### src/rtl/axi_pkg.sv
// Shared AXI read-side encodings and the responder FSM state type.
package axi_pkg;

    localparam logic [1:0] BURST_FIXED = 2'b00;
    localparam logic [1:0] BURST_INCR  = 2'b01;
    localparam logic [1:0] BURST_WRAP  = 2'b10;

    localparam logic [1:0] RESP_OKAY   = 2'b00;
    localparam logic [1:0] RESP_SLVERR = 2'b10;

    typedef enum logic [1:0] {
        ST_IDLE  = 2'd0,
        ST_FETCH = 2'd1,
        ST_WAITD = 2'd2,
        ST_SEND  = 2'd3
    } state_t;

endpackage

### src/rtl/axi_burst_addr_gen.sv
// Combinational next-beat address for FIXED/INCR/WRAP bursts, plus a flag for
// burst shapes the responder refuses (reserved type, oversize, bad WRAP length).
module axi_burst_addr_gen
    import axi_pkg::*;
#(
    parameter int AW = 32
) (
    input  logic [AW-1:0] i_addr,
    input  logic [2:0]    i_size,
    input  logic [7:0]    i_len,
    input  logic [1:0]    i_burst,
    output logic [AW-1:0] o_next_addr,
    output logic          o_illegal
);

    logic [AW-1:0] w_bytes;
    logic [AW-1:0] w_container;
    logic [AW-1:0] w_incr;
    logic          w_wrap_len_ok;

    always_comb begin
        w_bytes       = AW'(1) << i_size;
        w_container   = (AW'(i_len) + AW'(1)) * w_bytes;
        w_incr        = (i_addr & ~(w_bytes - AW'(1))) + w_bytes;
        w_wrap_len_ok = (i_len == 8'd1) || (i_len == 8'd3) ||
                        (i_len == 8'd7) || (i_len == 8'd15);

        case (i_burst)
            BURST_FIXED: o_next_addr = i_addr;
            BURST_INCR:  o_next_addr = w_incr;
            // Container is a power of two whenever the WRAP length is legal.
            BURST_WRAP:  o_next_addr = (i_addr & ~(w_container - AW'(1))) |
                                       ((i_addr + w_bytes) & (w_container - AW'(1)));
            default:     o_next_addr = i_addr;
        endcase

        o_illegal = (i_burst == 2'b11) || (i_size > 3'd3) ||
                    ((i_burst == BURST_WRAP) && !w_wrap_len_ok);
    end

endmodule

### src/rtl/axi_read_responder.sv
// Single-outstanding AXI read slave over a 1-cycle-latency synchronous memory.
// Define AXI_RD_RANGE_CHECK_EN to answer out-of-range byte addresses with SLVERR.
module axi_read_responder
    import axi_pkg::*;
#(
    parameter int AW     = 32,
    parameter int DW     = 64,
    parameter int MEM_AW = 10
) (
    input  logic              axi_aclk,
    input  logic              axi_aresetn,
    input  logic [AW-1:0]     axi_araddr,
    input  logic [7:0]        axi_arlen,
    input  logic [2:0]        axi_arsize,
    input  logic [1:0]        axi_arburst,
    input  logic              axi_arvalid,
    output logic              axi_arready,
    output logic [DW-1:0]     axi_rdata,
    output logic [1:0]        axi_rresp,
    output logic              axi_rlast,
    output logic              axi_rvalid,
    input  logic              axi_rready,
    output logic              mem_rd_en,
    output logic [MEM_AW-1:0] mem_rd_addr,
    input  logic [DW-1:0]     mem_rd_data,
    output logic [1:0]        o_dbg_state
);

    state_t        r_state;
    logic [AW-1:0] r_addr;
    logic [7:0]    r_len;
    logic [2:0]    r_size;
    logic [1:0]    r_burst;
    logic [7:0]    r_beat;
    logic          r_arready;
    logic          r_rvalid;
    logic          r_rlast;
    logic [1:0]    r_rresp;
    logic [DW-1:0] r_rdata;

    logic [AW-1:0] w_next_addr;
    logic          w_illegal;
    logic          w_range_err;
    logic          w_beat_err;

    axi_burst_addr_gen #(
        .AW (AW)
    ) u_addr_gen (
        .i_addr      (r_addr),
        .i_size      (r_size),
        .i_len       (r_len),
        .i_burst     (r_burst),
        .o_next_addr (w_next_addr),
        .o_illegal   (w_illegal)
    );

`ifdef AXI_RD_RANGE_CHECK_EN
    assign w_range_err = |(r_addr >> (MEM_AW + 3));
`else
    assign w_range_err = 1'b0;
`endif

    // Error beats still walk FETCH/WAITD so every beat keeps the same cadence.
    assign w_beat_err  = w_illegal || w_range_err;
    assign mem_rd_en   = (r_state == ST_FETCH) && !w_beat_err;
    assign mem_rd_addr = r_addr[MEM_AW+2:3];

    assign axi_arready = r_arready;
    assign axi_rvalid  = r_rvalid;
    assign axi_rlast   = r_rlast;
    assign axi_rresp   = r_rresp;
    assign axi_rdata   = r_rdata;
    assign o_dbg_state = r_state;

    always_ff @(posedge axi_aclk or negedge axi_aresetn) begin
        if (!axi_aresetn) begin
            r_state   <= ST_IDLE;
            r_addr    <= '0;
            r_len     <= '0;
            r_size    <= '0;
            r_burst   <= '0;
            r_beat    <= '0;
            r_arready <= 1'b0;
            r_rvalid  <= 1'b0;
            r_rlast   <= 1'b0;
            r_rresp   <= RESP_OKAY;
            r_rdata   <= '0;
        end else begin
            case (r_state)
                ST_IDLE: begin
                    r_arready <= 1'b1;
                    if (axi_arvalid && r_arready) begin
                        r_addr    <= axi_araddr;
                        r_len     <= axi_arlen;
                        r_size    <= axi_arsize;
                        r_burst   <= axi_arburst;
                        r_beat    <= '0;
                        r_arready <= 1'b0;
                        r_state   <= ST_FETCH;
                    end
                end
                ST_FETCH: begin
                    r_state <= ST_WAITD;
                end
                ST_WAITD: begin
                    r_rvalid <= 1'b1;
                    r_rdata  <= w_beat_err ? '0 : mem_rd_data;
                    r_rresp  <= w_beat_err ? RESP_SLVERR : RESP_OKAY;
                    r_rlast  <= (r_beat == r_len);
                    r_state  <= ST_SEND;
                end
                ST_SEND: begin
                    if (axi_rready) begin
                        r_rvalid <= 1'b0;
                        r_rlast  <= 1'b0;
                        if (r_rlast) begin
                            r_arready <= 1'b1;
                            r_state   <= ST_IDLE;
                        end else begin
                            r_addr  <= w_next_addr;
                            r_beat  <= r_beat + 8'd1;
                            r_state <= ST_FETCH;
                        end
                    end
                end
                default: r_state <= ST_IDLE;
            endcase
        end
    end

endmodule
### config.mk
export PLATFORM = asap7
export DESIGN_NAME = axi_read_responder
export DESIGN_NICKNAME = d
export VERILOG_FILES = /design/src/rtl/axi_pkg.sv /design/src/rtl/axi_burst_addr_gen.sv /design/src/rtl/axi_read_responder.sv
export SDC_FILE = /design/constraint.sdc
export NUM_CORES = 1
export LEC_CHECK = 0
export ABC_AREA = 1
export BUFFER_PORTS_ARGS = -buffer_cell BUFx4_ASAP7_75t_R
export CAP_MARGIN = 15
export CORE_MARGIN = 0.5
export CORE_UTILIZATION = 57
export CORNER = TC
export DETAILED_ROUTE_END_ITERATION = 8
export PLACE_DENSITY = 0.84
export SYNTH_ARGS = -nofsm -noshare
export SYNTH_HDL_FRONTEND = slang
export SYNTH_SLANG_ARGS = --single-unit
export TNS_END_PERCENT = 20
### constraint.sdc
# times in ps, capacitances in fF
create_clock -name axi_aclk -period 930 [get_ports axi_aclk]
set_input_delay 93 -clock axi_aclk [delete_from_list [all_inputs] [get_ports axi_aclk]]
set_output_delay 93 -clock axi_aclk [all_outputs]
set_load 1 [all_outputs]
==> summary.md, run 1 <==
| Metric | Value |
|---|---|
| Result of the run | `finished, final reports clean` |
| Floorplan die height | `15.26 µm` |
| Number of cells in the design after placement | `1259` |
| Share of the clock period used by the worst path | `0.8520` |
| Die Wd | `15.26 µm` |
| Number of antenna repair diodes | `0` |
| Maximum count of clock buffers along a single path | `2` |
| Clock slew seen by the registers of the worst setup and hold paths | `38 ps` |
| Number of global-route vias before repair | `8260` |
| Endpoint required time on the critical path | `997 ps` |
| Global-route wire length before repair | `3837 µm` |
| CTS sink count | `between 100 and 150` |
| Slew headroom | `0.1667` |
| Core region area | `between 150 and 200 µm²` |
| Final Max Slew Viols | `0` |
| Clock root buffer | `BUFx4` |
| Global Route Usage Sum | `0.1271` |
| Share of final-layout standard cells stronger than drive strength 1 | `0.2588` |
| Count of final hold-check violations | `0` |
| Fill cell total of the finished layout | `around 1100` |
| Sort of element at the end of the critical path | `register` |
| Placer's final routability congestion estimate | `0.5753` |
| Sum of negative setup slack | `0 ps` |
| Die area | `233.0 µm²` |
| Number of port buffers | `approximately 170` |
| Cell area after synthesis | `116.0 µm²` |
| GR Overflow Total | `0` |
| Number of gates resized after CTS | `0` |
| Skew final | `8.009 ps` |
| Post-synthesis sequential area ratio | `0.3400` |
| Final setup viols | `0` |
| Synth Flop Type | `DFFASRHQNx1` |
| Unrepaired setup endpoints after global routing | `no` |
| Biggest fanout along the worst timing path | `12` |
| Post-layout worst setup margin | `about 140 ps` |
| Residual DRC count | `0` |
| Highest Clock Rate | `about 1300 MHz` |
| Number of H-tree levels | `3` |
| Number of buffers added by the clock tree synthesis step | `9` |
| Layout-stage area growth over the synthesis result | `21.17%` |
| Mean area per synthesized cell | `0.1261 µm²` |
| Proportion of register bits with asynchronous set or reset after synthesis | `1.000` |
| Top Ports | `195` |
| Post-synthesis cell count | `920` |
| Average wire length per cell after detail routing | `1.841 µm` |
| First-iteration detailed-routing DRC count | `193` |
| Routed via count | `8671` |
| Distinct cell type count of the synthesized netlist | `41` |
| Worst slack at placement | `145.3 ps` |
| Setup Fix Bufs, Post-CTS | `0` |
| Minimum clock period after layout | `792.4 ps` |
| Transition time of the tightest slew-check pin | `266.6 ps` |
| Max-cap violation count | `0` |
| Endpoint arrival time on the critical path | `859 ps` |
| Final instance count without filler cells | `1275` |
| Row cnt | `52` |
| Synthesized flop and latch total | `104` |
| Estimated wirelength of the detail-placed design | `1875 µm` |
| Number of detailed-route iterations in the first pass | `3` |
| Net count of the finished layout | `1285` |
| Initial Util | `0.5816` |
| Antenna-violating nets left | `0` |
| Routed wire length | `2347 µm` |
| Critical path class | `reg2reg` |
| Worst hold-check path type | `in2async` |
| Type of origin of the critical path | `register` |
| Worst slack on hold paths | `about 25 ps` |
| Hold bufs inserted after CTS | `0` |
| Synth warn | `1` |
| Insertion delay to the later sink of the worst-skew pair | `72 ps` |
| TritonCTS clock tree | `built` |
| Number of vias per cell | `6.801` |
| Maximum number of pins on one net before global-route repair | `75` |
| Worst reg2reg path depth | `22` |
==> layout by cell type (no fill, tap or decap), drive strengths merged <==
master     count
OA21          18
NOR2         103
AOI21         49
XOR2          25
CKINVDC        3
TIEHI        104
OAI21         59
MAJ            1
TIELO          1
AND2          29
AND5           1
NAND2         68
OR3            5
BUF          187
OAI22          5
FA             6
AO32           5
AND3          32
AO221          3
OR2            3
NAND3         20
NOR3          11
DFFASRHQN    104
AO22          71
AO211          1
INV          191
OR5            1
AND4           1
AOI22          1
OA211          3
AO21          51
XNOR2          9
==> synth_stat cells (all sizes together), types with 11 or more instances <==
| cell | instances | area share |
|---|---|---|
| AO21 | 51 | 0.039 |
| NOR3 | 11 | 0.015 |
| BUF | 46 | 0.030 |
| NAND2 | 68 | 0.054 |
| DFFASRHQN | 104 | 0.34 |
| AOI21 | 49 | 0.049 |
| AND2 | 29 | 0.022 |
| AND3 | 32 | 0.024 |
| OAI21 | 59 | 0.059 |
| NAND3 | 20 | 0.029 |
| AO22 | 71 | 0.080 |
| XOR2 | 25 | 0.035 |
| NOR2 | 103 | 0.081 |
| INV | 187 | 0.072 |
| OA21 | 18 | 0.016 |
==> through the flow <==
stage / instance area, µm² / util
CTS: 140.5 / 0.7047
global route: 140.5 / 0.7047
global placement: 138.1 / 0.6927
finish: 140.5 / 0.7047
detailed placement: 138.1 / 0.6927
floorplan: 120.5 / -
==> critical path, stage by stage (launching register included) <==
cell and delay (ps):
DFFASRHQNx1 106, INVx1 74, AND3x1 66, INVx1 33
NOR2x1 18, NOR2x1 18, NAND2x2 19, NOR2x1 19
OR2x2 27, NAND2x1 31, INVx1 32, NAND2x1 24
FAx1 92, INVx1 39, NAND3x1 16, NAND2x1 27
OAI21x1 23, OAI21x1 26, INVx1 22, NAND3x1 21
AOI21x1 13, OAI21x1 17, OAI21x1 16
==> registers in the layout, summed over array words and instances (netlist names), 2 cells and up <==
signal / count
r_burst: 2
r_beat: 8
r_size: 3
axi_rdata: 64
r_addr: 13
r_len: 8
o_dbg_state: 2
==> kinds of logic (layout without fill, tap and decap cells) <==
logic type	count (synthesis)	count (layout)	share of synthesized area
AO/OA/AOI/OAI	266	266	0.2648
XOR/XNOR	34	34	0.04715
adder cells (fa/ha/maj)	7	7	0.01169
buffers and inverters	233	381	0.1022
flip-flops	104	104	0.3400
other	2	105	0.0007543
AND/OR/NAND/NOR	274	274	0.2335
==> layout make-up <==
cell class	instances	area [µm²]	area share
clock buffer	9	0.9185	0.006537
clock inverter	7	1.487	0.01058
inverter	187	8.354	0.05945
multi-input combinational	581	64.60	0.4597
sequential	104	39.42	0.2806
tap	104	3.033	0.02158
tie	105	4.593	0.03268
timing repair buffer	178	18.11	0.1289
==> routing by layer <==
metal  routed length, µm  GRT usage  part of all wire  vias up
M1                     -          -                 -     3341
M2                   831     0.2989              0.35     4686
M3                  1156     0.2543              0.49      512
M4                   224    0.02870             0.095      132
M5                   134    0.04122             0.057        0
M6                     0          0                 0        0
M7                     0          0                 0        -
==> final timing paths <==
path                                               to              startpoint  slack [ps]
min reg2reg                    r_addr[10]$_DFFE_PN0P_  r_addr[10]$_DFFE_PN0P_          55
max in group asynchronous    axi_rdata[0]$_DFFE_PN0P_             axi_aresetn         736
min in group axi_aclk      o_dbg_state[0]$_DFFE_PN0P_              axi_rready          32
max                            r_addr[12]$_DFFE_PN0P_   r_size[2]$_DFFE_PN0P_         138
max reg2reg                    r_addr[12]$_DFFE_PN0P_   r_size[2]$_DFFE_PN0P_         138
min                         axi_rdata[41]$_DFFE_PN0P_             axi_aresetn          25
Power of run 1 is not shown: default switching activity piles up to over one toggle a cycle in this logic, so the estimate is an artifact.
==> run 2, diff against run 1 <==
--- a/config.mk
+++ b/config.mk
@@ -8,9 +8,11 @@
 export ABC_AREA = 1
 export BUFFER_PORTS_ARGS = -buffer_cell BUFx4_ASAP7_75t_R
 export CAP_MARGIN = 15
-export CORE_MARGIN = 0.5
+export CORE_ASPECT_RATIO = 2
+export CORE_MARGIN = 1.5
 export CORE_UTILIZATION = 57
 export CORNER = TC
+export CTS_BUF_LIST = BUFx4_ASAP7_75t_R BUFx8_ASAP7_75t_R
 export DETAILED_ROUTE_END_ITERATION = 8
 export PLACE_DENSITY = 0.84
 export SYNTH_ARGS = -nofsm -noshare
==> run 2 against run 1 <==
Against the previous run: clock skew fell by 1.2 ps; non-clock buffer count increased by 1; first-iteration DRC count is 8.8% lower; routed wire length grew 12%; fmax is 1.2% lower; sequential share of layout area is 0.15 points lower; via count grew 0.18%; critical endpoint unchanged; largest cell class unchanged; highest routed layer is now M7.
==> summary.md, run 2 (synthesis gave the netlist of run 1 again) <==
| Metric | Value |
|---|---|
| Result of the run | `finished, final reports clean` |
| Biggest fanout along the worst timing path | `12` |
| Final setup viols | `0` |
| Number of buffers added by the clock tree synthesis step | `9` |
| Endpoint required time on the critical path | `998 ps` |
| Placer's final routability congestion estimate | `0.5913` |
| Net count of the finished layout | `roughly 1300` |
| Number of flip-flops under the largest register name | `64` |
| Setup Fix Bufs, Post-CTS | `0` |
| First-iteration detailed-routing DRC count | `roughly 180` |
| Average wire length per cell after detail routing | `1.996 µm` |
| Max-cap violation count | `0` |
| Worst reg2reg path depth | `22` |
| Die Wd | `about 13 µm` |
| R2R setup slack | `128 ps` |
| Worst hold-check path type | `in2async` |
| Skew final | `6.770 ps` |
| Global Route Usage Sum | `0.1075` |
| Number of antenna repair diodes | `0` |
| Antenna-violating nets left | `0` |
| Critical path class | `reg2reg` |
| Maximum number of pins on one net before global-route repair | `67` |
| Commonest non-fill, non-tap cell in the layout | `BUFx4` |
| Die area | `303.2 µm²` |
| Residual DRC count | `0` |
| TritonCTS clock tree | `built` |
| Core region area | `200.7 µm²` |
| Global-route wire length before repair | `4139 µm` |
| Sort of element at the end of the critical path | `register` |
| Sum of negative setup slack | `0 ps` |
| Worst setup path startpoint | `r_size[2]$_DFFE_PN0P_` |
| Insertion delay to the later sink of the worst-skew pair | `70 ps` |
| CTS sink count | `about 100` |
| Top Ports | `195` |
| Initial Util | `0.5779` |
| Hold bufs inserted after CTS | `0` |
| Slowest stage cell, crit path | `DFFASRHQNx1` |
| Clock slew seen by the registers of the worst setup and hold paths | `roughly 33 ps` |
| Fill cell total of the finished layout | `1063` |
| Highest Clock Rate | `around 1200 MHz` |
| Number of detailed-route iterations in the first pass | `4` |
| Minimum clock period after layout | `801.7 ps` |
| Commonest non-fill, non-tap cells in the layout | `BUFx4 (183), INVx1 (179), DFFASRHQNx1 (104), TIEHIx1 (104), NOR2x1 (97)` |
| Maximum single-stage delay on the critical path | `106 ps` |
| Routed via count | `approximately 8700` |
| Multi-input gate area | `64.60 µm²` |
| Slew headroom | `0.3474` |
| GR Overflow Total | `0` |
| Count of final hold-check violations | `0` |
| Type of origin of the critical path | `register` |
| Final Max Slew Viols | `0` |
| Routed wire length | `2635 µm` |
| Share of the clock period used by the worst path | `0.8620` |
| Transition time of the tightest slew-check pin | `around 210 ps` |
| Worst slack on hold paths | `31.17 ps` |
| Clock root buffer | `BUFx4` |
| Share of final-layout standard cells stronger than drive strength 1 | `0.2594` |
| Worst reg2reg endpoint | `r_addr[12]$_DFFE_PN0P_` |
| Area used by sequential logic in the layout | `39.42 µm²` |
| Number of gates resized after CTS | `0` |
| Number of vias per cell | `roughly 6.6` |
| Estimated wirelength of the detail-placed design | `2204 µm` |
| Layout-stage area growth over the synthesis result | `21.81%` |
| Row cnt | `74` |
| Cell-by-cell listing of the critical path | `INVx1 -> AND3x1 -> INVx1 -> NOR2x1 -> NOR2x1 -> NAND2x2 -> NOR2x1 -> OR2x2 -> NAND2x1 -> INVx1 -> NAND2x1 -> FAx1 -> INVx1 -> NAND3x1 -> NAND2x1 -> OAI21x1 -> OAI21x1 -> INVx1 -> NAND3x1 -> AOI21x1 -> OAI21x1 -> OAI21x1` |
| Most used cell along the critical path | `INVx1` |
| Unrepaired setup endpoints after global routing | `no` |
| Worst reg2reg path startpoint | `r_size[2]$_DFFE_PN0P_` |
| Maximum count of clock buffers along a single path | `2` |
| Number of H-tree levels | `3` |
| Number of global-route vias before repair | `8564` |
| Floorplan die height | `approximately 23 µm` |
| Number of port buffers | `~170` |
| Endpoint arrival time on the critical path | `between 800 and 900 ps` |
## run 2: cell types whose count changed in the layout (fill, tap and decap cells not counted), sizes merged
cell / delta
INV: +2
CKINVDC: -2
BUF: +1
## run 2: how the worst max path moves through the flow
stage,to,slack [ps],cells past startpoint
after CTS,r_addr[12]$_DFFE_PN0P_,138,22
final,r_addr[12]$_DFFE_PN0P_,128,22
after floorplan,r_addr[12]$_DFFE_PN0P_,259,23
after global routing,r_addr[12]$_DFFE_PN0P_,97,21
after global placement,r_addr[12]$_DFFE_PN0P_,153,21
after detailed placement,r_addr[12]$_DFFE_PN0P_,141,22
## run 2: critical path: cells and delay by family, from the launching register on
family / cells / cell delay, ps
DFF: 1 / 106
adders and majority gates: 1 / 92
buffers and inverters: 5 / 207
and+or+nand+nor: 11 / 294
AOI/OAI and AO/OA: 5 / 96
## run 2: layer usage
| layer | global-route usage | up-vias | wire length [µm] |
|---|---|---|---|
| M7 | 0.001301 | - | 3 |
| M6 | 0 | 2 | 0 |
| M5 | 0.04086 | 2 | 149 |
| M4 | 0.05232 | 116 | 297 |
| M3 | 0.2486 | 505 | 1484 |
| M2 | 0.1759 | 4719 | 699 |
| M1 | - | 3343 | - |
## run 2: through the flow
step | setup WS (ps) | cell area (µm²) | util | instances
after global placement | 152.6 | 139.5 | 0.6951 | 1304
final | 128.3 | 141.3 | 0.7039 | 1320
after detailed placement | 140.8 | 139.5 | 0.6951 | 1304
after global routing | 97.33 | 141.3 | 0.7039 | 1320
after floorplan | 258.8 | 120.5 | - | 1023
after CTS | 138.4 | 141.3 | 0.7039 | 1320
## run 2: final cells by class
class	instances	share of cell area
multi-input cells	581	0.4573
flip-flops and latches	104	0.2791
repair buffers	179	0.1288
inverters	187	0.05914
tie cells	105	0.03251
well taps	148	0.03055
clock buffers	9	0.006502
clock inverters	7	0.006089
Power of run 2 is left out for the same reason.
==> run 3, diff against run 2 <==
==> constraint.sdc (replaced) <==
# times in ps, capacitances in fF
create_clock -name axi_aclk -period 930 [get_ports axi_aclk]
set_input_delay 46.5 -clock axi_aclk [delete_from_list [all_inputs] [get_ports axi_aclk]]
set_output_delay 46.5 -clock axi_aclk [all_outputs]
set_load 1 [all_outputs]
==> run 3 against run 2 <==
Against the previous run: fmax decreased by 0.95%; non-clock buffer count increased by 80; sequential share of layout area decreased by 1.2 points; highest routed layer is now M5; die area unchanged; setup slack got worse by 7.7 ps; critical path depth unchanged; largest cell class unchanged; via count increased by 5.5%; register-to-register slack got worse by 8 ps; critical endpoint unchanged; first-iteration DRC count decreased by 26%.
==> summary.md, run 3 (synthesis gave the netlist of run 1 again) <==
| Metric | Value |
|---|---|
| Number of H-tree levels | `3` |
| Sum of negative setup slack | `0 ps` |
| Biggest fanout along the worst timing path | `12` |
| Routed via count | `9168` |
| Capturing instance or port of the critical path | `r_addr[12]$_DFFE_PN0P_` |
| Endpoint required time on the critical path | `995 ps` |
| Final instance count without filler cells | `1400` |
| Type of origin of the critical path | `register` |
| Top Ports | `195` |
| Share of final-layout standard cells stronger than drive strength 1 | `0.3067` |
| Number of buffers added by the clock tree synthesis step | `9` |
| TritonCTS clock tree | `built` |
| Maximum count of clock buffers along a single path | `2` |
| Routed wire length | `roughly 2800 µm` |
| Initial Util | `0.5779` |
| Number of antenna repair diodes | `0` |
| Final Max Slew Viols | `0` |
| Highest Clock Rate | `between 1000 and 1500 MHz` |
| Unrepaired setup endpoints after global routing | `no` |
| GR Overflow Total | `0` |
| Antenna-violating nets left | `0` |
| Core region area | `200.7 µm²` |
| Estimated wirelength of the detail-placed design | `2218 µm` |
| Count of final hold-check violations | `0` |
| Result of the run | `finished, final reports clean` |
| Global Route Usage Sum | `0.1151` |
| Number of vias per cell | `around 6.5` |
| Worst slack at placement | `138.4 ps` |
| Slew headroom | `0.5024` |
| Maximum number of pins on one net before global-route repair | `67` |
| Critical path class | `reg2reg` |
| Post-layout worst setup margin | `120.6 ps` |
| R2R setup slack | `121 ps` |
| Worst reg2reg endpoint | `r_addr[12]$_DFFE_PN0P_` |
| Endpoint arrival time on the critical path | `874 ps` |
| Number of global-route vias before repair | `9131` |
| First-iteration detailed-routing DRC count | `between 100 and 150` |
| Number of detailed-route iterations in the first pass | `4` |
| Global-route wire length before repair | `4453 µm` |
| Sort of element at the end of the critical path | `register` |
| Minimum clock period after layout | `around 810 ps` |
| Insertion delay to the later sink of the worst-skew pair | `70 ps` |
| Clock slew seen by the registers of the worst setup and hold paths | `33 ps` |
| Number of cells in the design after placement | `1304` |
| Worst reg2reg path startpoint | `r_size[2]$_DFFE_PN0P_` |
| Worst hold-check path type | `in2async` |
| Commonest non-fill, non-tap cells in the layout | `BUFx4 (184), INVx1 (179), DFFASRHQNx1 (104), TIEHIx1 (104), NOR2x1 (97)` |
| Average wire length per cell after detail routing | `around 2 µm` |
| Die Wd | `13.09 µm` |
| Number of flip-flops under the largest register name | `64` |
| Row cnt | `74` |
| Die area | `303.2 µm²` |
| Number of port buffers | `174` |
| Layout-stage area growth over the synthesis result | `27.08%` |
| Transition time of the tightest slew-check pin | `~160 ps` |
| Skew final | `6.501 ps` |
| Residual DRC count | `0` |
| Commonest non-fill, non-tap cell in the layout | `BUFx4` |
| Placer's final routability congestion estimate | `0.5901` |
| Share of the clock period used by the worst path | `0.8703` |
| Net count of the finished layout | `1366` |
| Worst setup path startpoint | `r_size[2]$_DFFE_PN0P_` |
| Clock root buffer | `BUFx4` |
| CTS sink count | `104` |
| Max-cap violation count | `0` |
| Floorplan die height | `23.17 µm` |
| Setup Fix Bufs, Post-CTS | `0` |
| Worst reg2reg path depth | `22` |
| Final setup viols | `0` |
[run 3: cell count changes in the layout (fill, tap and decap cells not counted)]
cell / previous run / this run
INVx5: 2 / 1
CKINVDCx6p67: 0 / 1
INVx4: 2 / 1
BUFx4: 183 / 184
BUFx2: 0 / 80
INVx3: 1 / 2
INVx2: 8 / 7
[run 3: how the worst min path moves through the flow]
stage / slack, ps / depth (start not counted) / to / startpoint
finish: 0.5 / 2 / axi_rdata[33]$_DFFE_PN0P_ / axi_aresetn
global route: 0.1 / 2 / r_burst[0]$_DFFE_PN0P_ / axi_arburst[0]
CTS: 0.09 / 2 / r_len[7]$_DFFE_PN0P_ / axi_arlen[7]
detailed placement: 58 / 1 / r_addr[3]$_DFFE_PN0P_ / r_addr[3]$_DFFE_PN0P_
global placement: 56 / 1 / r_addr[10]$_DFFE_PN0P_ / r_addr[10]$_DFFE_PN0P_
floorplan: 25 / 0 / axi_arready$_DFFE_PN0P_ / axi_aresetn
[run 3: per-layer routing]
layer,vias up,global-route usage,wire length (µm)
M1,3504,-,-
M2,4915,0.1871,735
M3,615,0.2718,1620
M4,134,0.05272,327
M5,0,0.04139,153
M6,0,0,0
M7,-,0,0
[run 3: area by class of cell]
cell class / count / area [µm²]
multi-input combinational: 581 / 64.60
fill: 980 / 53.30
sequential: 104 / 39.42
timing repair buffer: 259 / 24.03
inverter: 187 / 8.354
tie: 105 / 4.593
tap: 148 / 4.316
clock inverter: 6 / 1.035
clock buffer: 10 / 1.021
[run 3: timing repair]
action	4_1_cts	5_1_grt
hold endpoints to repair	105	4
hold buffers	76	4
gates resized for setup	0	0
[run 3: per-stage QoR]
stage / hold WS, ps / area [µm²] / util
after global placement: 56.44 / 139.5 / 0.6951
after CTS: 0.09422 / 147.1 / 0.7329
after global routing: 0.1264 / 147.4 / 0.7344
after floorplan: 25.34 / 120.5 / -
final: 0.5147 / 147.4 / 0.7344
after detailed placement: 57.55 / 139.5 / 0.6951
[run 3: worst max-delay path, stage by stage (launching register included)]
cell	delay, ps
DFFASRHQNx1	104
INVx1	76
AND3x1	73
INVx1	36
NOR2x1	19
NOR2x1	18
NAND2x2	19
NOR2x1	20
OR2x2	27
NAND2x1	31
INVx1	32
NAND2x1	24
FAx1	94
INVx1	41
NAND3x1	16
NAND2x1	28
OAI21x1	24
OAI21x1	27
INVx1	23
AOI21x1	22
NOR2x1	18
OAI21x1	16
OAI21x1	11
Power of run 3 is left out for the same reason.
